This design was run with modified .lib files in place of the original ASAP7 PDK's. Gate delays, capacitances and power were changed (see the excerpt below), so these are not the results of the original ASAP7. The PDK's .lef, .gds and wire RC files are unchanged.

==> src/rtl/ahb_xfer_capture.sv <==
// Passive AHB-Lite slave-port monitor: pairs address and data phases, checks
// burst/response protocol and queues completed transfer records in a FWFT FIFO.
module ahb_xfer_capture #(
  parameter int ADDR_WIDTH = 32,
  parameter int DATA_WIDTH = 32,
  parameter int FIFO_DEPTH = 8
) (
  input  logic                          clock,
  input  logic                          reset,
  input  logic                          hsel,
  input  logic [ADDR_WIDTH-1:0]         haddr,
  input  logic [1:0]                    htrans,
  input  logic                          hwrite,
  input  logic [2:0]                    hsize,
  input  logic [2:0]                    hburst,
  input  logic [DATA_WIDTH-1:0]         hwdata,
  input  logic [DATA_WIDTH-1:0]         hrdata,
  input  logic                          hready,
  input  logic                          hresp,
  output logic                          rec_valid,
  input  logic                          rec_ready,
  output logic [ADDR_WIDTH-1:0]         rec_addr,
  output logic [DATA_WIDTH-1:0]         rec_data,
  output logic                          rec_write,
  output logic [2:0]                    rec_size,
  output logic                          rec_resp,
  output logic                          rec_perr,
  output logic [$clog2(FIFO_DEPTH):0]   fifo_count,
  output logic [15:0]                   drop_count,
  output logic                          proto_err
);

  localparam int PW    = $clog2(FIFO_DEPTH);
  localparam int CW    = PW + 1;
  localparam int REC_W = ADDR_WIDTH + DATA_WIDTH + 7;
  localparam logic [CW-1:0] DEPTH_C  = CW'(FIFO_DEPTH);
  localparam logic [2:0]    MAX_SIZE = 3'($clog2(DATA_WIDTH / 8));

  localparam logic [1:0] S_IDLE = 2'd0;
  localparam logic [1:0] S_DATA = 2'd1;
  localparam logic [1:0] S_ERR  = 2'd2;

  logic [1:0]            r_state, w_state_next;
  logic [ADDR_WIDTH-1:0] r_paddr;
  logic                  r_pwrite, r_pperr;
  logic [2:0]            r_psize;

  logic                  r_open;
  logic [ADDR_WIDTH-1:0] r_prev;
  logic [2:0]            r_bburst, r_bsize;
  logic                  r_bwrite;
  logic [4:0]            r_beats;

  logic [REC_W-1:0]      r_mem [FIFO_DEPTH];
  logic [PW-1:0]         r_wptr, r_rptr;
  logic [CW-1:0]         r_count;
  logic [15:0]           r_drop;
  logic                  r_proto;

  logic                  w_accept, w_is_seq, w_size_err, w_seq_err, w_perr_cand;
  logic                  w_fixed, w_wrap;
  logic [4:0]            w_len;
  logic [ADDR_WIDTH-1:0] w_incr, w_mask, w_expect;
  logic                  w_complete, w_resp, w_cperr, w_viol;
  logic [DATA_WIDTH-1:0] w_data;
  logic                  w_full, w_push, w_pop;
  logic [REC_W-1:0]      w_rec, w_head;

  assign w_accept = hsel & htrans[1] & hready;
  assign w_is_seq = (htrans == 2'b11);

  // Burst length and address expectation derive from the burst's opening beat.
  always_comb begin
    w_len = 5'd0;
    case (r_bburst)
      3'd2, 3'd3: w_len = 5'd4;
      3'd4, 3'd5: w_len = 5'd8;
      3'd6, 3'd7: w_len = 5'd16;
      default:    w_len = 5'd0;
    endcase
  end

  assign w_fixed  = (r_bburst >= 3'd2);
  assign w_wrap   = w_fixed & ~r_bburst[0];
  assign w_incr   = r_prev + (ADDR_WIDTH'(1) << r_bsize);
  assign w_mask   = (ADDR_WIDTH'(w_len) << r_bsize) - ADDR_WIDTH'(1);
  assign w_expect = w_wrap ? ((r_prev & ~w_mask) | (w_incr & w_mask)) : w_incr;

  assign w_size_err = (hsize > MAX_SIZE);
  assign w_seq_err  = ~r_open | (r_bburst == 3'd0) | (w_fixed & (r_beats >= w_len)) |
                      (haddr != w_expect) | (hburst != r_bburst) |
                      (hwrite != r_bwrite) | (hsize != r_bsize);
  assign w_perr_cand = w_size_err | (w_is_seq & w_seq_err);

  always_comb begin
    w_state_next = r_state;
    w_complete   = 1'b0;
    w_resp       = 1'b0;
    w_cperr      = 1'b0;
    w_viol       = 1'b0;
    case (r_state)
      S_IDLE: if (w_accept) w_state_next = S_DATA;
      S_DATA: begin
        if (hready) begin
          w_complete   = 1'b1;
          w_resp       = hresp;
          w_cperr      = r_pperr | hresp;
          w_viol       = hresp;
          w_state_next = w_accept ? S_DATA : S_IDLE;
        end else if (hresp) begin
          w_state_next = S_ERR;
        end
      end
      S_ERR: begin
        // Second ERROR cycle must keep hresp high; OKAY here is a violation.
        if (hready) begin
          w_complete   = 1'b1;
          w_resp       = 1'b1;
          w_cperr      = r_pperr | ~hresp;
          w_viol       = ~hresp;
          w_state_next = w_accept ? S_DATA : S_IDLE;
        end else if (!hresp) begin
          w_viol = 1'b1;
        end
      end
      default: w_state_next = S_IDLE;
    endcase
  end

  assign w_data = r_pwrite ? hwdata : hrdata;
  assign w_rec  = {r_paddr, w_data, r_pwrite, r_psize, w_resp, w_cperr};

  assign w_full = (r_count == DEPTH_C);
  assign w_pop  = (r_count != '0) & rec_ready;
  assign w_push = w_complete & (~w_full | w_pop);

  always_ff @(posedge clock) begin
    if (reset) begin
      r_state  <= S_IDLE;
      r_paddr  <= '0;
      r_pwrite <= 1'b0;
      r_psize  <= 3'd0;
      r_pperr  <= 1'b0;
      r_open   <= 1'b0;
      r_prev   <= '0;
      r_bburst <= 3'd0;
      r_bsize  <= 3'd0;
      r_bwrite <= 1'b0;
      r_beats  <= 5'd0;
      r_wptr   <= '0;
      r_rptr   <= '0;
      r_count  <= '0;
      r_drop   <= 16'd0;
      r_proto  <= 1'b0;
    end else begin
      r_state <= w_state_next;
      if (w_accept) begin
        r_paddr  <= haddr;
        r_pwrite <= hwrite;
        r_psize  <= hsize;
        r_pperr  <= w_perr_cand;
      end else if (r_state == S_ERR && w_viol) begin
        r_pperr <= 1'b1;
      end

      if (w_accept) begin
        r_prev <= haddr;
        if (!w_is_seq) begin
          r_open   <= 1'b1;
          r_beats  <= 5'd1;
          r_bburst <= hburst;
          r_bsize  <= hsize;
          r_bwrite <= hwrite;
        end else if (r_beats != 5'h1f) begin
          r_beats <= r_beats + 5'd1;
        end
      end else if (hsel && hready && htrans == 2'b00) begin
        r_open <= 1'b0;
      end

      if (w_push) r_wptr <= r_wptr + PW'(1);
      if (w_pop)  r_rptr <= r_rptr + PW'(1);
      case ({w_push, w_pop})
        2'b10:   r_count <= r_count + CW'(1);
        2'b01:   r_count <= r_count - CW'(1);
        default: r_count <= r_count;
      endcase

      if (w_complete && w_full && !w_pop && r_drop != 16'hFFFF)
        r_drop <= r_drop + 16'd1;

      r_proto <= r_proto | (w_accept & w_perr_cand) | w_viol | (w_complete & w_cperr);
    end
  end

  always_ff @(posedge clock) begin
    if (w_push) r_mem[r_wptr] <= w_rec;
  end

  assign rec_valid  = (r_count != '0);
  assign w_head     = rec_valid ? r_mem[r_rptr] : '0;
  assign {rec_addr, rec_data, rec_write, rec_size, rec_resp, rec_perr} = w_head;
  assign fifo_count = r_count;
  assign drop_count = r_drop;
  assign proto_err  = r_proto;

endmodule

==> config.mk <==
export PLATFORM = asap7
export DESIGN_NAME = ahb_xfer_capture
export DESIGN_NICKNAME = d
export VERILOG_FILES = /design/src/rtl/ahb_xfer_capture.sv
export SDC_FILE = /design/constraint.sdc
export NUM_CORES = 1
export LEC_CHECK = 0
export BUFFER_PORTS_ARGS = -buffer_cell BUFx2_ASAP7_75t_R
export CORE_UTILIZATION = 50
export CORNER = TC
export DETAILED_ROUTE_END_ITERATION = 10
export PLACE_DENSITY = 0.81
export SLEW_MARGIN = 5
export SYNTH_ARGS = -nofsm -noshare
export SYNTH_HDL_FRONTEND = slang
export SYNTH_SLANG_ARGS = --single-unit
export TC_NLDM_LIB_FILES = /design/modified/asap7sc7p5t_AO_RVT_TT_nldm_211120.lib /design/modified/asap7sc7p5t_INVBUF_RVT_TT_nldm_220122.lib /design/modified/asap7sc7p5t_OA_RVT_TT_nldm_211120.lib /design/modified/asap7sc7p5t_SIMPLE_RVT_TT_nldm_211120.lib /design/modified/asap7sc7p5t_SEQ_RVT_TT_nldm_220123.lib
==> constraint.sdc <==
# times in ps, capacitances in fF
create_clock -name clock -period 450 [get_ports clock]
set_input_delay 0 -clock clock [delete_from_list [all_inputs] [get_ports clock]]
set_output_delay 0 -clock clock [all_outputs]
set_load 5 [all_outputs]
==> asap7_excerpts/config.mk <==
# Some lines of asap7/config.mk
# A value set with ?= is a default, which the design's own settings replace.
export DONT_USE_CELLS          = *x1p*_ASAP7* *xp*_ASAP7*
export DONT_USE_CELLS          += SDF* ICG*
export IO_PLACER_H             ?= M4
export IO_PLACER_V             ?= M5
export PLACE_DENSITY ?= 0.60
export MIN_ROUTING_LAYER       ?= M2
export MIN_CLK_ROUTING_LAYER   ?= M4
export MAX_ROUTING_LAYER       ?= M7
==> asap7_excerpts/tech.lef <==
# Some lines of asap7/lef/asap7_tech_1x_201209.lef
LAYER M2
  TYPE ROUTING ;
  DIRECTION HORIZONTAL ;
  WIDTH 0.018 ;
  PITCH 0.045 0.036 ;
END M2
LAYER M3
  TYPE ROUTING ;
  DIRECTION VERTICAL ;
  PITCH 0.036 ;
  WIDTH 0.018 ;
END M3
LAYER M4
  TYPE ROUTING ;
  DIRECTION HORIZONTAL ;
  PITCH 0.048 ;
  WIDTH 0.024 ;
END M4
LAYER M5
  TYPE ROUTING ;
  DIRECTION VERTICAL ;
  PITCH 0.048 ;
  WIDTH 0.024 ;
END M5
LAYER M6
  TYPE ROUTING ;
  DIRECTION HORIZONTAL ;
  PITCH 0.064 ;
  WIDTH 0.032 ;
END M6
LAYER M7
  TYPE ROUTING ;
  DIRECTION VERTICAL ;
  PITCH 0.064 ;
  WIDTH 0.032 ;
  TYPE ROUTING ;
  DIRECTION VERTICAL ;
END M7
# Some lines of asap7/lef/asap7sc7p5t_28_R_1x_220121a.lef
SITE asap7sc7p5t
  CLASS CORE ;
  SIZE 0.054 BY 0.270 ;
END asap7sc7p5t
==> asap7_excerpts/setRC.tcl <==
# Some lines of asap7/setRC.tcl
# kohm/um and fF/um, for estimates until the routed wires are extracted.
set_layer_rc -layer M2 -resistance 4.62311E-02 -capacitance 1.84542E-01
set_layer_rc -layer M3 -resistance 3.63251E-02 -capacitance 1.53955E-01
set_layer_rc -layer M4 -resistance 2.03083E-02 -capacitance 1.89434E-01
set_layer_rc -layer M5 -resistance 1.93005E-02 -capacitance 1.71593E-01
set_layer_rc -layer M6 -resistance 1.18619E-02 -capacitance 1.76146E-01
set_layer_rc -layer M7 -resistance 1.25311E-02 -capacitance 1.47030E-01
set_wire_rc -signal -resistance 3.23151E-02 -capacitance 1.73323E-01
set_wire_rc -clock -resistance 5.13971E-02 -capacitance 1.44549E-01
==> asap7_excerpts/modified/cells.lib <==
/* Modified .lib (not the original ASAP7 values) */
/* Excerpt of the modified library that the flow read. It holds, for a selection of cell families,
   the type with the most instances after synthesis of the first run. Some cells of the worst setup
   path after layout of the first run are included. Some of that path's arcs have their delay table,
   with only the index points near the path's slews and loads. Where several tables fit an arc's
   edges, the slowest sets its delay; tables that set no delay on this path are left out. The other
   tables are samples, cut to their first index points. All files have the units and conditions of
   the first. Everything else is left out. */
/* /design/modified/asap7sc7p5t_AO_RVT_TT_nldm_211120.lib (modified) */
library (asap7sc7p5t_AO_RVT_TT_nldm_211120) {
  delay_model : table_lookup;
  capacitive_load_unit (1,ff);
  leakage_power_unit : "1pW";
  time_unit : "1ps";
  voltage_unit : "1V";
  input_threshold_pct_fall : 50;
  input_threshold_pct_rise : 50;
  nom_voltage : 0.7;
  output_threshold_pct_fall : 50;
  output_threshold_pct_rise : 50;
  slew_lower_threshold_pct_fall : 10;
  slew_lower_threshold_pct_rise : 10;
  slew_upper_threshold_pct_fall : 90;
  slew_upper_threshold_pct_rise : 90;
  lu_table_template (delay_template_7x7_x1) {
    variable_1 : input_net_transition;
    variable_2 : total_output_net_capacitance;
  }
  cell (AO21x1_ASAP7_75t_R) {
    area : 0.08748;
    leakage_power () {
      value : 117.693;
    }
    pin (Y) {
      direction : output;
      function : "(A1 * A2) + (B)";
    }
    pin (A1) {
      direction : input;
      capacitance : 0.522663;
      rise_capacitance : 0.522663;
      fall_capacitance : 0.51463;
    }
    pin (A2) {
      direction : input;
      capacitance : 0.535819;
      rise_capacitance : 0.535819;
      fall_capacitance : 0.535433;
    }
    pin (B) {
      direction : input;
      capacitance : 0.536493;
      rise_capacitance : 0.530639;
      fall_capacitance : 0.536493;
    }
  }
  cell (AOI221x1_ASAP7_75t_R) {
    area : 0.20412;
    pin (Y) {
      direction : output;
      function : "(!A1 * !B1 * !C) + (!A1 * !B2 * !C) + (!A2 * !B1 * !C) + (!A2 * !B2 * !C)";
      timing () {
        related_pin : "C";
        timing_sense : negative_unate;
        timing_type : combinational;
        when : "(A1 * !A2 * B1 * !B2)";
        cell_fall (delay_template_7x7_x1) {
          index_1 ("10, 20, 40");
          index_2 ("2.88, 5.76");
          values ( \
            "14.1906, 23.0786", \
            "16.3031, 25.1724", \
            "20.6778, 29.4732" \
          );
        }
      }
    }
    pin (A1) {
      direction : input;
      capacitance : 0.82934;
      rise_capacitance : 0.813636;
      fall_capacitance : 0.82934;
    }
    pin (A2) {
      direction : input;
      capacitance : 0.785334;
      rise_capacitance : 0.77718;
      fall_capacitance : 0.785334;
    }
    pin (B1) {
      direction : input;
      capacitance : 0.829042;
      rise_capacitance : 0.817347;
      fall_capacitance : 0.829042;
    }
    pin (B2) {
      direction : input;
      capacitance : 0.790639;
      rise_capacitance : 0.784806;
      fall_capacitance : 0.790639;
    }
    pin (C) {
      direction : input;
      capacitance : 0.817099;
      rise_capacitance : 0.817099;
      fall_capacitance : 0.816407;
    }
  }
}
/* /design/modified/asap7sc7p5t_INVBUF_RVT_TT_nldm_220122.lib (modified) */
library (asap7sc7p5t_INVBUF_RVT_TT_nldm_211120) {
  lu_table_template (delay_template_7x7_x1) {
    variable_1 : input_net_transition;
    variable_2 : total_output_net_capacitance;
  }
  cell (BUFx2_ASAP7_75t_R) {
    area : 0.0729;
    leakage_power () {
      value : 175.99;
    }
    pin (Y) {
      direction : output;
      function : "A";
      timing () {
        related_pin : "A";
        timing_sense : positive_unate;
        timing_type : combinational;
        cell_fall (delay_template_7x7_x1) {
          index_1 ("5, 10");
          index_2 ("1.44, 2.88");
          values ( \
            "12.7436, 14.8472", \
            "13.9065, 16.025" \
          );
        }
      }
    }
    pin (A) {
      direction : input;
      capacitance : 0.384681;
      rise_capacitance : 0.384681;
      fall_capacitance : 0.384646;
    }
  }
  cell (INVx1_ASAP7_75t_R) {
    area : 0.04374;
    leakage_power () {
      value : 37.3459;
    }
    pin (Y) {
      direction : output;
      function : "!A";
    }
    pin (A) {
      direction : input;
      capacitance : 0.464946;
      rise_capacitance : 0.464946;
      fall_capacitance : 0.464735;
    }
  }
  cell (INVx2_ASAP7_75t_R) {
    area : 0.05832;
    pin (Y) {
      direction : output;
      function : "!A";
      timing () {
        related_pin : "A";
        timing_sense : negative_unate;
        timing_type : combinational;
        cell_fall (delay_template_7x7_x1) {
          index_1 ("20, 40, 80");
          index_2 ("5.76, 11.52");
          values ( \
            "16.4771, 24.9605", \
            "22.0507, 31.6344", \
            "29.7029, 42.5607" \
          );
        }
      }
    }
    pin (A) {
      direction : input;
      capacitance : 0.894607;
      rise_capacitance : 0.894607;
      fall_capacitance : 0.893708;
    }
  }
}
/* /design/modified/asap7sc7p5t_OA_RVT_TT_nldm_211120.lib (modified) */
library (asap7sc7p5t_OA_RVT_TT_nldm_211120) {
  lu_table_template (delay_template_7x7_x1) {
    variable_1 : input_net_transition;
    variable_2 : total_output_net_capacitance;
  }
  power_lut_template (power_template_7x7_x1) {
    variable_1 : input_transition_time;
    variable_2 : total_output_net_capacitance;
  }
  cell (OA211x2_ASAP7_75t_R) {
    area : 0.11664;
    pin (Y) {
      direction : output;
      function : "(A1 * B * C) + (A2 * B * C)";
      timing () {
        related_pin : "C";
        timing_sense : positive_unate;
        timing_type : combinational;
        when : "(A1 * A2 * B)";
        cell_fall (delay_template_7x7_x1) {
          index_1 ("5, 10, 20");
          index_2 ("1.44, 2.88, 5.76");
          values ( \
            "22.9436, 25.4576, 29.4597", \
            "23.9617, 26.4904, 30.4832", \
            "26.1045, 28.6304, 32.6047" \
          );
        }
      }
    }
    pin (A1) {
      direction : input;
      capacitance : 0.463687;
      rise_capacitance : 0.458967;
      fall_capacitance : 0.463687;
    }
    pin (A2) {
      direction : input;
      capacitance : 0.491063;
      rise_capacitance : 0.490818;
      fall_capacitance : 0.491063;
    }
    pin (B) {
      direction : input;
      capacitance : 0.374121;
      rise_capacitance : 0.374121;
      fall_capacitance : 0.368172;
    }
    pin (C) {
      direction : input;
      capacitance : 0.384231;
      rise_capacitance : 0.384231;
      fall_capacitance : 0.376063;
    }
  }
  cell (OA21x2_ASAP7_75t_R) {
    area : 0.10206;
    leakage_power () {
      value : 220.499;
    }
    pin (Y) {
      direction : output;
      function : "(A1 * B) + (A2 * B)";
      internal_power () {
        related_pin : "B";
        when : "(!A1 * A2)";
        rise_power (power_template_7x7_x1) {
          index_1 ("5, 10, 20");
          index_2 ("1.44, 2.88, 5.76");
          values ( \
            "0.168199, 0.176327, 0.184574", \
            "0.164614, 0.172497, 0.180954", \
            "0.160561, 0.164211, 0.173396" \
          );
        }
      }
    }
    pin (A1) {
      direction : input;
      capacitance : 0.52695;
      rise_capacitance : 0.519788;
      fall_capacitance : 0.52695;
    }
    pin (A2) {
      direction : input;
      capacitance : 0.555646;
      rise_capacitance : 0.554728;
      fall_capacitance : 0.555646;
    }
    pin (B) {
      direction : input;
      capacitance : 0.544021;
      rise_capacitance : 0.544021;
      fall_capacitance : 0.536855;
    }
  }
}
/* /design/modified/asap7sc7p5t_SIMPLE_RVT_TT_nldm_211120.lib (modified) */
library (asap7sc7p5t_SIMPLE_RVT_TT_nldm_211120) {
  lu_table_template (delay_template_7x7_x1) {
    variable_1 : input_net_transition;
    variable_2 : total_output_net_capacitance;
  }
  power_lut_template (power_template_7x7_x1) {
    variable_1 : input_transition_time;
    variable_2 : total_output_net_capacitance;
  }
  cell (AND2x2_ASAP7_75t_R) {
    area : 0.08748;
    leakage_power () {
      value : 112.34;
    }
    pin (Y) {
      direction : output;
      function : "(A * B)";
    }
    pin (A) {
      direction : input;
      capacitance : 0.376994;
      rise_capacitance : 0.376994;
      fall_capacitance : 0.36668;
    }
    pin (B) {
      direction : input;
      capacitance : 0.410531;
      rise_capacitance : 0.410299;
      fall_capacitance : 0.410531;
    }
  }
  cell (AND3x1_ASAP7_75t_R) {
    area : 0.08748;
    pin (Y) {
      direction : output;
      function : "(A * B * C)";
      timing () {
        related_pin : "C";
        timing_sense : positive_unate;
        timing_type : combinational;
        cell_rise (delay_template_7x7_x1) {
          index_1 ("40, 80");
          index_2 ("0.72, 1.44, 2.88");
          values ( \
            "24.3077, 27.5199, 33.0154", \
            "28.041, 31.3207, 36.9184" \
          );
        }
      }
    }
    pin (A) {
      direction : input;
      capacitance : 0.460009;
      rise_capacitance : 0.4595;
      fall_capacitance : 0.460009;
    }
    pin (B) {
      direction : input;
      capacitance : 0.431352;
      rise_capacitance : 0.431352;
      fall_capacitance : 0.422059;
    }
    pin (C) {
      direction : input;
      capacitance : 0.430786;
      rise_capacitance : 0.430786;
      fall_capacitance : 0.420636;
    }
  }
  cell (FAx1_ASAP7_75t_R) {
    area : 0.20412;
    leakage_power () {
      value : 199.458;
    }
    pin (CON) {
      direction : output;
      function : "(!A * !B) + (!A * !CI) + (!B * !CI)";
      timing () {
        related_pin : "B";
        timing_sense : negative_unate;
        timing_type : combinational;
        when : "(!A * CI)";
        cell_rise (delay_template_7x7_x1) {
          index_1 ("10, 20");
          index_2 ("1.44, 2.88, 5.76, 11.52");
          values ( \
            "18.6691, 26.321, 41.3809, 71.3007", \
            "20.809, 28.4654, 43.6013, 73.6464" \
          );
        }
      }
    }
    pin (SN) {
      direction : output;
      function : "(A * B * !CI) + (A * !B * CI) + (!A * B * CI) + (!A * !B * !CI)";
    }
    pin (A) {
      direction : input;
      capacitance : 1.66253;
      rise_capacitance : 1.65919;
      fall_capacitance : 1.66253;
    }
    pin (B) {
      direction : input;
      capacitance : 1.81701;
      rise_capacitance : 1.81623;
      fall_capacitance : 1.81701;
    }
    pin (CI) {
      direction : input;
      capacitance : 1.35996;
      rise_capacitance : 1.35799;
      fall_capacitance : 1.35996;
    }
  }
  cell (NAND2x1_ASAP7_75t_R) {
    area : 0.08748;
    leakage_power () {
      value : 79.3749;
    }
    pin (Y) {
      direction : output;
      function : "(!A) + (!B)";
      timing () {
        related_pin : "A";
        timing_sense : negative_unate;
        timing_type : combinational;
        cell_rise (delay_template_7x7_x1) {
          index_1 ("5, 10");
          index_2 ("0.72, 1.44, 2.88");
          values ( \
            "10.2733, 13.2079, 18.9316", \
            "11.9716, 15.0025, 20.707" \
          );
        }
      }
      internal_power () {
        related_pin : "B";
        rise_power (power_template_7x7_x1) {
          index_1 ("5, 10, 20");
          index_2 ("0.72, 1.44, 2.88");
          values ( \
            "0.14736, 0.153222, 0.15797", \
            "0.141563, 0.146156, 0.151468", \
            "0.135828, 0.139322, 0.144616" \
          );
        }
      }
    }
    pin (A) {
      direction : input;
      capacitance : 0.930772;
      rise_capacitance : 0.930772;
      fall_capacitance : 0.896733;
    }
    pin (B) {
      direction : input;
      capacitance : 0.930911;
      rise_capacitance : 0.929512;
      fall_capacitance : 0.930911;
    }
  }
  cell (NOR2x1_ASAP7_75t_R) {
    area : 0.08748;
    leakage_power () {
      value : 101.758;
    }
    pin (Y) {
      direction : output;
      function : "(!A * !B)";
      timing () {
        related_pin : "A";
        timing_sense : negative_unate;
        timing_type : combinational;
        cell_rise (delay_template_7x7_x1) {
          index_1 ("5, 10, 20");
          index_2 ("0.72, 1.44");
          values ( \
            "9.49606, 12.3667", \
            "11.0345, 13.9278", \
            "13.4771, 16.6966" \
          );
        }
      }
    }
    pin (A) {
      direction : input;
      capacitance : 0.881197;
      rise_capacitance : 0.848094;
      fall_capacitance : 0.881197;
    }
    pin (B) {
      direction : input;
      capacitance : 0.895118;
      rise_capacitance : 0.895118;
      fall_capacitance : 0.892945;
    }
  }
  cell (OR2x2_ASAP7_75t_R) {
    area : 0.08748;
    leakage_power () {
      value : 136.669;
    }
    pin (Y) {
      direction : output;
      function : "(A) + (B)";
    }
    pin (A) {
      direction : input;
      capacitance : 0.385105;
      rise_capacitance : 0.376548;
      fall_capacitance : 0.385105;
    }
    pin (B) {
      direction : input;
      capacitance : 0.395781;
      rise_capacitance : 0.395781;
      fall_capacitance : 0.394865;
    }
  }
  cell (OR3x1_ASAP7_75t_R) {
    area : 0.08748;
    pin (Y) {
      direction : output;
      function : "(A) + (B) + (C)";
      timing () {
        related_pin : "A";
        timing_sense : positive_unate;
        timing_type : combinational;
        cell_fall (delay_template_7x7_x1) {
          index_1 ("20, 40");
          index_2 ("1.44, 2.88");
          values ( \
            "19.9457, 23.494", \
            "23.2777, 26.8643" \
          );
        }
      }
    }
    pin (A) {
      direction : input;
      capacitance : 0.449547;
      rise_capacitance : 0.449547;
      fall_capacitance : 0.447953;
    }
    pin (B) {
      direction : input;
      capacitance : 0.420327;
      rise_capacitance : 0.411725;
      fall_capacitance : 0.420327;
    }
    pin (C) {
      direction : input;
      capacitance : 0.420544;
      rise_capacitance : 0.411139;
      fall_capacitance : 0.420544;
    }
  }
  cell (XNOR2x2_ASAP7_75t_R) {
    area : 0.16038;
    leakage_power () {
      value : 253.095;
    }
    pin (Y) {
      direction : output;
      function : "(A * B) + (!A * !B)";
      timing () {
        related_pin : "A";
        timing_sense : positive_unate;
        timing_type : combinational;
        when : "B";
        cell_rise (delay_template_7x7_x1) {
          index_1 ("5, 10");
          index_2 ("1.44, 2.88");
          values ( \
            "14.0768, 16.4524", \
            "14.819, 17.1943" \
          );
        }
      }
    }
    pin (A) {
      direction : input;
      capacitance : 0.953202;
      rise_capacitance : 0.949025;
      fall_capacitance : 0.953202;
    }
    pin (B) {
      direction : input;
      capacitance : 0.921541;
      rise_capacitance : 0.921541;
      fall_capacitance : 0.819055;
    }
  }
}
/* /design/modified/asap7sc7p5t_SEQ_RVT_TT_nldm_220123.lib (modified) */
library (asap7sc7p5t_SEQ_RVT_TT_nldm_220123) {
  lu_table_template (delay_template_7x7) {
    variable_1 : input_net_transition;
    variable_2 : total_output_net_capacitance;
  }
  power_lut_template (passive_power_template_7x1) {
    variable_1 : input_transition_time;
  }
  cell (DFFHQNx1_ASAP7_75t_R) {
    area : 0.2916;
    leakage_power () {
      value : 234.332;
    }
    pin (QN) {
      direction : output;
      function : "IQN";
      timing () {
        related_pin : "CLK";
        timing_sense : non_unate;
        timing_type : rising_edge;
        cell_rise (delay_template_7x7) {
          index_1 ("5, 10");
          index_2 ("0.72, 1.44, 2.88");
          values ( \
            "47.8233, 52.7937, 60.8888", \
            "49.5835, 54.5595, 62.6564" \
          );
        }
      }
    }
    pin (CLK) {
      direction : input;
      capacitance : 0.460494;
      rise_capacitance : 0.460233;
      fall_capacitance : 0.460494;
      internal_power () {
        when : "(!D * !QN)";
        fall_power (passive_power_template_7x1) {
          index_1 ("5, 10");
          values ( \
            "0.453331, 0.45062" \
          );
        }
      }
    }
    pin (D) {
      direction : input;
      capacitance : 0.542057;
      rise_capacitance : 0.542057;
      fall_capacitance : 0.539035;
    }
    ff (IQN,IQNN) {
      clocked_on : "CLK";
      next_state : "!D";
    }
  }
}
# results with the modified .lib
# == The excerpt's cells in the synthesized netlist of the first run ==
# synth_cell_usage
cell,n,area_um2
DFFHQNx1,642,187.207
NAND2x1,576,50.388
OA21x2,447,45.621
BUFx2,428,31.201
OA211x2,336,39.191
INVx1,336,14.697
AO21x1,249,21.783
AND2x2,157,13.734
OR2x2,122,10.673
OR3x1,121,10.585
NOR2x1,92,8.048
AND3x1,73,6.386
XNOR2x2,45,7.217
INVx2,3,0.175
AOI221x1,2,0.408
FAx1,2,0.408
types not in the excerpt (30),248,30.574
total,3879,478.297

# == Slew, load and delay along the final worst setup path of the first run ==
# With extracted wires. A load is pins plus wire; the timer also models wire resistance, so a delay can differ from the table's value at that load.
# layout_launch
path_kind,register to register
launch_clk_at_ps,61.7
# layout_arcs
cell,pins,edge_in_out,input_wire_delay_ps,in_slew_ps,fanout,load_fF,arc_delay_ps
DFFHQNx1,CLK to QN,rise to rise,0.0,9.7,1,0.57,48.4
BUFx3,A to Y,rise to rise,0.0,16.4,25,18.22,28.2
INVx2,A to Y,rise to fall,2.4,42.8,10,8.23,26.5
OR3x1,A to Y,fall to fall,0.3,34.3,1,2.23,24.1
FAx1,B to CON,fall to rise,0.3,14.0,6,4.98,37.9
AND3x1,C to Y,rise to rise,0.7,75.8,2,1.80,32.2
AOI221x1,C to Y,rise to fall,0.2,19.5,4,3.73,18.5
AO21x1,A2 to Y,fall to fall,0.7,37.2,6,3.60,23.7
OA211x2,C to Y,fall to fall,0.3,18.7,1,0.57,24.3
AO221x1,C to Y,fall to fall,0.0,7.7,1,0.47,17.8
OR5x1,B to Y,fall to fall,0.0,6.6,1,1.00,25.4
OR5x1,E to Y,fall to fall,0.1,10.9,1,0.48,27.1
OR4x1,D to Y,fall to fall,0.0,8.4,2,1.29,24.3
AO21x2,A2 to Y,fall to fall,0.1,10.9,1,0.50,14.2
BUFx2,A to Y,fall to fall,0.0,5.1,1,0.63,11.6
# layout_capture
arrival_ps,451.4
t_required_ps,507.6
slack_ps,56.2

# results with the modified .lib
==> results.md, run 1 <==
- Cell Area, Placed: 476 µm²
- Cell Rows: 114
- Reg2Reg Capture Point: r_pperr$_SDFFE_PP0P_
- Detailed Place HPWL: 6440 µm
- Yosys reg bits: 642
- First-pass iteration count of the detailed router: 4
- Share of layout cells above drive strength 1: 45.5%
- Most used cell, CP: OR5x1
- Register-to-register setup slack: 56 ps
- Largest cells by area after synthesis: DFFHQNx1 (39%), NAND2x1 (11%), OA21x2 (9.5%)
- Routed wire per std cell: 2.39 µm
- Register area share after synthesis: 39.1%
- Clk sinks: 642
- Avg Cell Area, Syn: 0.123 µm²
- VDD IR max: 4.38 mV
- Slew headroom: 35.1%
- CP peak stage delay: 48 ps
- Slowest CP cell: DFFHQNx1
- First-pass GRT wire length: 16400 µm
- Number of max-cap violations: 0
- Final core utilization: 55.2%
- Htree depth: 2
- Startpoint Class: register
- Top cells by count, synth: DFFHQNx1 (642), NAND2x1 (576), OA21x2 (447)
- Final hold viol count: 0
- Ys flop type: DFFHQNx1
- Die X: 32.9 µm
- Hold Path Sink: r_pwrite$_SDFFE_PP0P_
- Worst r2r src: r_bsize[2]$_SDFFE_PP0P_
- Pre-CTS setup slack: 82.2 ps
- Initial DRC Count: 839
- CP endpoint kind: register
- Critical path peak fanout: 25
- Die Y: 32.9 µm
- WP data required: 508 ps
- Unrepaired setup endpoints after global routing: false
- Gate Count Post-Synth: 3879
- Hold path startpoint: hwrite
- Status: finished, final reports clean
- Fin. max-slew vios: 0
- Core area: 951 µm²
- Fin Setup TNS: 0 ps
- Total wire length: 10800 µm
- DIE AREA: 1080 µm²
- Hold path depth: 6
- Syn nets: 3992
- Grt ovf: 0
- Crit path time final: 394 ps
- Vias in the first global route: 31390
- Reg clk slew, reported paths: 11 ps
- Power Dens Cells: 9170 nW/µm²
- Hold WC Path Type: input pin to register
- Vias: 35046
- Crit path cell chain: BUFx3, INVx2, OR3x1, FAx1, AND3x1, AOI221x1, AO21x1, OA211x2, AO221x1, OR5x1, OR5x1, OR4x1, AO21x2, BUFx2
- Yosys cell types: 46
- Worst-Margin Slew: 208 ps
- Max Freq: 2.54 GHz
- Fin area: 525 µm²
- Gr usage total: 11.6%
- DRC: 0
- Nets@finish: 4300
- Largest net degree at the start of global routing: 130
- Lkg Pwr: 578 nW
- Clock Skew: 6.73 ps
- Routability cong.: 0.606
- Root Driver: BUFx8
- Count leader, synth: DFFHQNx1
- Synth warnings: 1
- Post-route setup slack: 56.2 ps
- Clock buffer count from CTS: 44
- Ys async rst share: 0%
- TritonCTS clock tree: done
- Total power: 4.81 mW
- Vias/cell: 7.78
- R2R depth: 14
- Starting density of the core: 50.3%
- I/O pins: 203
- Final setup viols: 0
- Worst-case clock buffer depth: 3
- CP arrival: 451 ps
- Post-synth top area share: 39.1%
- Synth Cell Area: 478 µm²
- Routed Antenna Nets: 0
- Synth area leader: DFFHQNx1
- Area delta synth->final: 9.71%
- Diode count: 0
- Period utilization: 87.5%
- Crit Path Category: register to register
- Clock network latency to the later pin of the worst-skew pair: 62 ps
- Port-buffer cells: 202
per-stage QoR:
step / hold WS (ps) / std cells
2_1_floorplan: 4.64 / 3879
3_3_place_gp: 18.7 / 3999
3_5_place_dp: 19.0 / 3999
4_1_cts: 0.00570 / 4500
5_1_grt: 0.525 / 4506
6_report: 2.90 / 4506
area by class of cell:
cell class,instances,area (µm²)
well taps,286,8.34
fillers,4567,426
clock inverters,35,3.82
repair buffers,700,53.5
inverters,340,15.0
multi-input cells,2459,243
flip-flops and latches,642,187
clock buffers,44,13.4
power by group:
part	internal (mW)	leakage, nW	total (mW)	switching (mW)
logic	0.901	406	1.97	1.07
registers	1.53	143	1.60	0.0744
clock network	0.636	29.6	1.24	0.601
kinds of logic after synthesis:
| logic type | share of synthesized area (%) |
|---|---|
| adder cells (fa/ha/maj) | 0.0854 |
| buffers and inverters | 9.97 |
| AO/OA/AOI/OAI | 26.3 |
| XOR/XNOR | 2.29 |
| flip-flops | 39.1 |
| AND/OR/NAND/NOR | 22.2 |
how the worst max path moves through the flow:
stage / from / to / slack [ps] / cells past startpoint
finish: r_bsize[2]$_SDFFE_PP0P_ / r_pperr$_SDFFE_PP0P_ / 56 / 14
floorplan: r_bsize[1]$_SDFFE_PP0P_ / proto_err$_SDFF_PP0_ / 106 / 14
global route: r_bsize[2]$_SDFFE_PP0P_ / r_pperr$_SDFFE_PP0P_ / 48 / 14
detailed placement: r_bsize[2]$_SDFFE_PP0P_ / r_pperr$_SDFFE_PP0P_ / 82 / 13
global placement: r_bsize[2]$_SDFFE_PP0P_ / r_pperr$_SDFFE_PP0P_ / 85 / 13
CTS: r_bsize[2]$_SDFFE_PP0P_ / r_pperr$_SDFFE_PP0P_ / 67 / 14
layout by cell type (no fill, tap or decap), types with 73 or more instances in the layout:
| master | count |
|---|---|
| OA211x2 | 336 |
| INVx1 | 341 |
| OR3x1 | 121 |
| BUFx2 | 630 |
| AOI21x1 | 123 |
| NOR2x1 | 92 |
| DFFHQNx1 | 639 |
| NAND2x1 | 576 |
| OR2x2 | 122 |
| AO21x1 | 249 |
| AND2x2 | 157 |
| OA21x2 | 447 |
| AND3x1 | 73 |
worst max-delay path, delay by kind of cell (launching register included):
family | cells | cell delay [ps]
buffers and inverters | 3 | 66
AND/OR/NAND/NOR | 5 | 133
flip-flops | 1 | 48
AO/OA/AOI/OAI | 5 | 99
adder cells (fa/ha/maj) | 1 | 38
registers in the layout (all words and copies together), names as in the netlist, named ones only:
name,flops
r_bburst,3
r_state,2
r_beats,5
drop_count,16
r_pperr,1
r_bwrite,1
r_psize,3
r_prev,32
r_wptr,3
r_bsize,3
proto_err,1
r_mem,560
fifo_count,4
r_open,1
r_rptr,3
r_pwrite,1
timing repair:
action | CTS | global route
setup buffers | 0 | 0
hold endpoints to repair | 323 | 12
setup endpoints to repair | 0 | 0
hold buffers | 422 | 6
resized for setup | 0 | 0
routing by layer:
| metal | global-route usage [%] | routed length (µm) | vias to the layer above |
|---|---|---|---|
| M7 | 0.0564 | 6 | - |
| M6 | 0 | 0 | 2 |
| M5 | 2.30 | 341 | 2 |
| M4 | 1.96 | 1230 | 275 |
| M3 | 24.4 | 5320 | 2340 |
| M2 | 27.6 | 3860 | 19064 |
| M1 | - | - | 13363 |
No activity file was read; power rests on OpenSTA's default activity.
==> run 2, diff against run 1 <==
--- a/config.mk
+++ b/config.mk
@@ -5,10 +5,11 @@
 export SDC_FILE = /design/constraint.sdc
 export NUM_CORES = 1
 export LEC_CHECK = 0
-export BUFFER_PORTS_ARGS = -buffer_cell BUFx2_ASAP7_75t_R
+export BUFFER_PORTS_ARGS = -buffer_cell BUFx3_ASAP7_75t_R
 export CORE_UTILIZATION = 50
 export CORNER = TC
 export DETAILED_ROUTE_END_ITERATION = 10
+export GPL_ROUTABILITY_DRIVEN = 0
 export PLACE_DENSITY = 0.81
 export SLEW_MARGIN = 5
 export SYNTH_ARGS = -nofsm -noshare
# results with the modified .lib
==> run 2 against run 1 <==
  * The run now ends with max-slew violations unresolved
  * Hold slack got worse by 0.94 ps
  * Combinational power up 5%
  * Sequential power about the same
  * Clock skew is essentially flat
  * Cell count grew 0.11%
  * Fmax fell by 9.3%
  * Sequential share of layout area shrank 0.24 points
  * Critical endpoint is now rec_data[19]
==> results.md, run 2 (synthesized netlist as in run 1, its figures left out) <==
- Internal Power: 3.18 mW
- Worst-Margin Slew: 333 ps
- Reg clk slew, reported paths: 11 ps
- WP data required: 450 ps
- Starting density of the core: 50.3%
- Core area: 951 µm²
- Sw Share: 35.4%
- First-pass iteration count of the detailed router: 6
- Detailed Place HPWL: 6430 µm
- Die Y: 32.9 µm
- Clock network fraction of total power: 25.6%
- Vias/cell: 7.75
- Gr usage total: 11.6%
- Initial DRC Count: 867
- Clock Skew: 6.70 ps
- Hold path depth: 6
- First-pass GRT wire length: 16400 µm
- Routed Antenna Nets: 0
- Share of power burned in registers: 32.5%
- Register-to-register setup slack: 61 ps
- Violated checks: max-slew violations
- Cell Area, Placed: 479 µm²
- Vias in the first global route: 31362
- Nets@finish: 4309
- Number of max-cap violations: 0
- Critical path peak fanout: 133
- Vias: 34955
- Status: complete, but fails checks
- Slowest CP cell: BUFx3
- Startpoint Class: register
- Combinational power share: 41.9%
- Unrepaired setup endpoints after global routing: false
- Largest Register: r_mem
- Fin area: 528 µm²
- VDD IR max: 4.80 mV
- TritonCTS clock tree: done
- Hold WC Path Type: input pin to register
- Final hold viol count: 0
- CP endpoint kind: output pin
- Share of layout cells above drive strength 1: 45.6%
- Period utilization: 96.5%
- Port-buffer cells: 202
- CP peak stage delay: 74 ps
- R2R depth: 14
- Root Driver: BUFx8
- Worst r2r src: r_bsize[1]$_SDFFE_PP0P_
- CP arrival: 434 ps
- Worst-case clock buffer depth: 3
- I/O pins: 203
- Largest net degree at the start of global routing: 134
- Routed wire per std cell: 2.38 µm
- Slew headroom: -3.92%
- Clock buffer count from CTS: 45
- Clock network latency to the later pin of the worst-skew pair: 62 ps
- CTS resizes: 0
- Crit path cell chain: BUFx6f, BUFx3, NAND2x1, OA211x2, OR3x1, OA211x2, BUFx3
- Htree depth: 2
- Area delta synth->final: 10.4%
- Total wire length: 10700 µm
- Hold path startpoint: hwdata[19]
- Max Freq: 2.30 GHz
- Crit Path Category: register to output pin
- Lkg Pwr: 589 nW
- Crit path time final: 434 ps
- Diode count: 0
- DRC: 0
- Switching Power: 1.74 mW
- Power Dens Cells: 9320 nW/µm²
- Grt ovf: 0
- Commonest non-fill, non-tap cell in the layout: DFFHQNx1
- Reg2Reg Capture Point: r_pperr$_SDFFE_PP0P_
- Largest register FFs: 560
- Cell Rows: 114
- Final setup viols: 0
- Fin Setup TNS: 0 ps
- Hold Path Sink: r_mem[2][25]$_DFFE_PP_
- DIE AREA: 1080 µm²
- Die X: 32.9 µm
- Most frequent cells in the layout: DFFHQNx1 (639), NAND2x1 (576), OA21x2 (447), BUFx2 (433), INVx1 (339)
- Fin. max-slew vios: 41
- Clk sinks: 642
[run 2: power groups by stage]
stage          Clock [mW]  Sequential, mW  Combinational, mW
2_1_floorplan           0            1.61               1.71
3_3_place_gp            0            1.63               1.98
3_5_place_dp            0            1.63               1.99
4_1_cts              1.26            1.60               2.06
5_1_grt              1.31            1.60               2.15
6_report             1.26            1.60               2.06
[run 2: final cells by class]
cell class                 instances  area [µm²]
sequential                       642         187
clock buffer                      47        14.3
tap                              286        8.34
inverter                         340        15.0
clock inverter                    29        3.31
timing repair buffer             708        56.6
multi-input combinational       2459         243
fill                            4521         423
[run 2: worst max-delay path: cells and delay by family, from the launching register on]
kind | cells | cell delay [ps]
buffers and inverters | 3 | 115
flip-flops | 1 | 69
AND/OR/NAND/NOR | 2 | 32
AO/OA/AOI/OAI | 2 | 49
[run 2: metrics by stage]
step                      total power [mW]  instances  util [%]  hold slack [ps]  setup WS, ps
after floorplan                       3.32       3879         -             4.64           106
after global routing                  5.06       4511      55.6           0.0104          17.5
after CTS                             4.92       4508      55.5           0.0225          57.2
after detailed placement              3.61       4002      50.4             12.9          88.0
after global placement                3.61       4002      50.4             13.1          90.4
final                                 4.92       4511      55.6             1.96          15.9
[run 2: routing by layer]
layer | global-route usage [%] | vias to the layer above | wire (µm)
M7 | 0.0718 | - | 10
M6 | 0 | 4 | 6
M5 | 2.34 | 15 | 339
M4 | 2.17 | 302 | 1220
M3 | 24.4 | 2318 | 5290
M2 | 27.4 | 18939 | 3880
M1 | - | 13377 | -
[run 2: worst max-delay path by stage]
stage | cells past startpoint | endpoint | slack [ps] | startpoint
after floorplan | 14 | proto_err$_SDFF_PP0_ | 106 | r_bsize[1]$_SDFFE_PP0P_
after global placement | 13 | proto_err$_SDFF_PP0_ | 90 | r_bsize[1]$_SDFFE_PP0P_
after detailed placement | 13 | proto_err$_SDFF_PP0_ | 88 | r_bsize[1]$_SDFFE_PP0P_
after CTS | 7 | rec_data[19] | 57 | register
after global routing | 7 | rec_data[15] | 17 | register
final | 7 | rec_data[19] | 16 | register
[run 2: repair_timing]
item | 4_1_cts | 5_1_grt
setup buffers | 0 | 0
endpoints found under the hold margin | 324 | 7
hold buffers | 430 | 3
==> run 3, diff against run 2 <==
--- a/config.mk
+++ b/config.mk
@@ -6,11 +6,11 @@
 export NUM_CORES = 1
 export LEC_CHECK = 0
 export BUFFER_PORTS_ARGS = -buffer_cell BUFx3_ASAP7_75t_R
-export CORE_UTILIZATION = 50
+export CORE_UTILIZATION = 62
 export CORNER = TC
 export DETAILED_ROUTE_END_ITERATION = 10
 export GPL_ROUTABILITY_DRIVEN = 0
-export PLACE_DENSITY = 0.81
+export PLACE_DENSITY = 0.95
 export SLEW_MARGIN = 5
 export SYNTH_ARGS = -nofsm -noshare
 export SYNTH_HDL_FRONTEND = slang
# results with the modified .lib
==> run 3 against run 2 <==
  * The flow now finishes without violations
  * Utilization grew 13 points
  * First-iteration DRC count up 16%
  * Hold slack better by 0.66 ps
  * Design area is 0.67% lower
  * Critical path depth grew 6
  * Fmax rose by 5.6%
  * Combinational power hardly changed
  * Die area fell by 18%
  * Register-to-register slack got worse by 22 ps
  * Sequential power hardly changed
  * Wire length up 5.0%
  * Clock power decreased by 3%
==> results.md, run 3 (synthesized netlist as in run 1, its figures left out) <==
- Share of layout cells above drive strength 1: 45.3%
- Die Y: 29.8 µm
- Period utilization: 91.3%
- Diode count: 0
- Clk sinks: 642
- Root Driver: BUFx8
- Clock buffer count from CTS: 43
- Area delta synth->final: 9.70%
- M2 WL: 3410 µm
- Area of the multi-input gates: 243 µm²
- Worst r2r src: r_bsize[1]$_SDFFE_PP0P_
- Vias: 36288
- DRC: 0
- Final core utilization: 68.8%
- Total wire length: 11300 µm
- First-pass GRT wire length: 17200 µm
- Seq. cell area: 187 µm²
- Nets@finish: 4287
- Commonest non-fill, non-tap cell in the layout: DFFHQNx1
- CP arrival: 468 ps
- Worst-Margin Slew: 279 ps
- Fin Setup TNS: 0 ps
- VDD IR max: 5.51 mV
- Slew headroom: 12.9%
- Register-to-register setup slack: 39 ps
- Power Dens Cells: 9310 nW/µm²
- Cell Rows: 102
- Core area: 763 µm²
- Unrepaired setup endpoints after global routing: false
- Status: finished, final reports clean
- Port-buffer cells: 202
- First-pass iteration count of the detailed router: 6
- R2R depth: 13
- WP data required: 507 ps
- Crit Path Category: register to register
- Vias/cell: 8.13
- Largest register FFs: 560
- Grt ovf: 0
- Reg2Reg Capture Point: r_pperr$_SDFFE_PP0P_
- Clock Skew: 7.65 ps
- Most frequent cells in the layout: DFFHQNx1 (639), NAND2x1 (576), OA21x2 (447), BUFx2 (429), INVx1 (340)
- Crit path time final: 411 ps
- Hold path depth: 6
- Reg clk slew, reported paths: 12 ps
- Routed wire per std cell: 2.53 µm
- Hold Path Sink: r_mem[6][22]$_DFFE_PP_
- Max Freq: 2.43 GHz
- Startpoint Class: register
- Gr usage total: 14.9%
- Total power: 4.88 mW
- Critical path peak fanout: 8
- Detailed Place HPWL: 6200 µm
- TritonCTS clock tree: done
- Hold path startpoint: hwdata[16]
- Lkg Pwr: 584 nW
- Worst-case clock buffer depth: 3
- I/O pins: 203
- DR WL M4: 1590 µm
- Final hold viol count: 0
- Fin. max-slew vios: 0
- Vias in the first global route: 33176
- Routed Antenna Nets: 0
- Die X: 29.8 µm
- Hold WC Path Type: input pin to register
- Htree depth: 2
- Largest Register: r_mem
- M3 routed WL: 5780 µm
- Number of max-cap violations: 0
- Starting density of the core: 62.7%
- Largest net degree at the start of global routing: 143
- Filler cell count: 3203
- DIE AREA: 886 µm²
- Final setup viols: 0
- CP endpoint kind: register
- Clock network latency to the later pin of the worst-skew pair: 62 ps
- Initial DRC Count: 1009
run 3: worst max-delay path, stage by stage, from the launching register on:
cell	delay (ps)
DFFHQNx1	81
INVx1	37
OR3x1	25
FAx1	36
AND3x1	31
AOI221x1	20
AO21x1	25
OA211x2	25
AO221x1	19
OR5x1	24
OR5x1	27
OR4x1	25
AO21x2	15
BUFx2	12
run 3: final cells by class:
type	count	share of cell area [%]
multi-input combinational	2459	46.4
sequential	642	35.7
timing repair buffer	688	10.5
inverter	340	2.86
clock buffer	44	2.55
tap	256	1.42
clock inverter	32	0.600
run 3: worst max path at each step:
stage	end	start	cells past startpoint	slack (ps)
final	r_pperr$_SDFFE_PP0P_	r_bsize[1]$_SDFFE_PP0P_	13	39
after global routing	r_pperr$_SDFFE_PP0P_	r_bsize[1]$_SDFFE_PP0P_	13	33
after CTS	r_pperr$_SDFFE_PP0P_	r_bsize[1]$_SDFFE_PP0P_	13	61
after detailed placement	r_pperr$_SDFFE_PP0P_	r_bsize[1]$_SDFFE_PP0P_	12	74
after global placement	r_pperr$_SDFFE_PP0P_	r_bsize[1]$_SDFFE_PP0P_	12	80
after floorplan	proto_err$_SDFF_PP0_	r_bsize[1]$_SDFFE_PP0P_	14	106
run 3: routing by layer:
layer,track usage [%],up-vias,share of wire (%)
M2,32.4,19250,30
M1,-,13335,-
M6,0,6,0.0089
M7,0.175,-,0.13
M4,2.68,474,14
M5,4.12,8,4.3
M3,32.6,3215,51
run 3: metrics by stage:
| step | area (µm²) | hold slack (ps) | std cells | setup slack (ps) |
|---|---|---|---|---|
| floorplan | 478 | 4.64 | 3879 | 106 |
| global placement | 477 | 13.1 | 3956 | 80.0 |
| detailed placement | 477 | 12.9 | 3956 | 74.0 |
| CTS | 525 | 0.881 | 4461 | 61.5 |
| global route | 525 | 0.364 | 4461 | 33.0 |
| finish | 525 | 2.62 | 4461 | 39.1 |
run 3: where the power goes:
| group | switching [mW] | internal, mW | total [mW] |
|---|---|---|---|
| combinational | 1.08 | 0.975 | 2.06 |
| clock | 0.592 | 0.632 | 1.22 |
| sequential | 0.0759 | 1.53 | 1.60 |
run 3: repair_timing:
item                                   in CTS  in global routing
hold buffers                              429                  0
setup buffers                               0                  0
endpoints found under the hold margin     324                  0
resized for setup                           0                  0
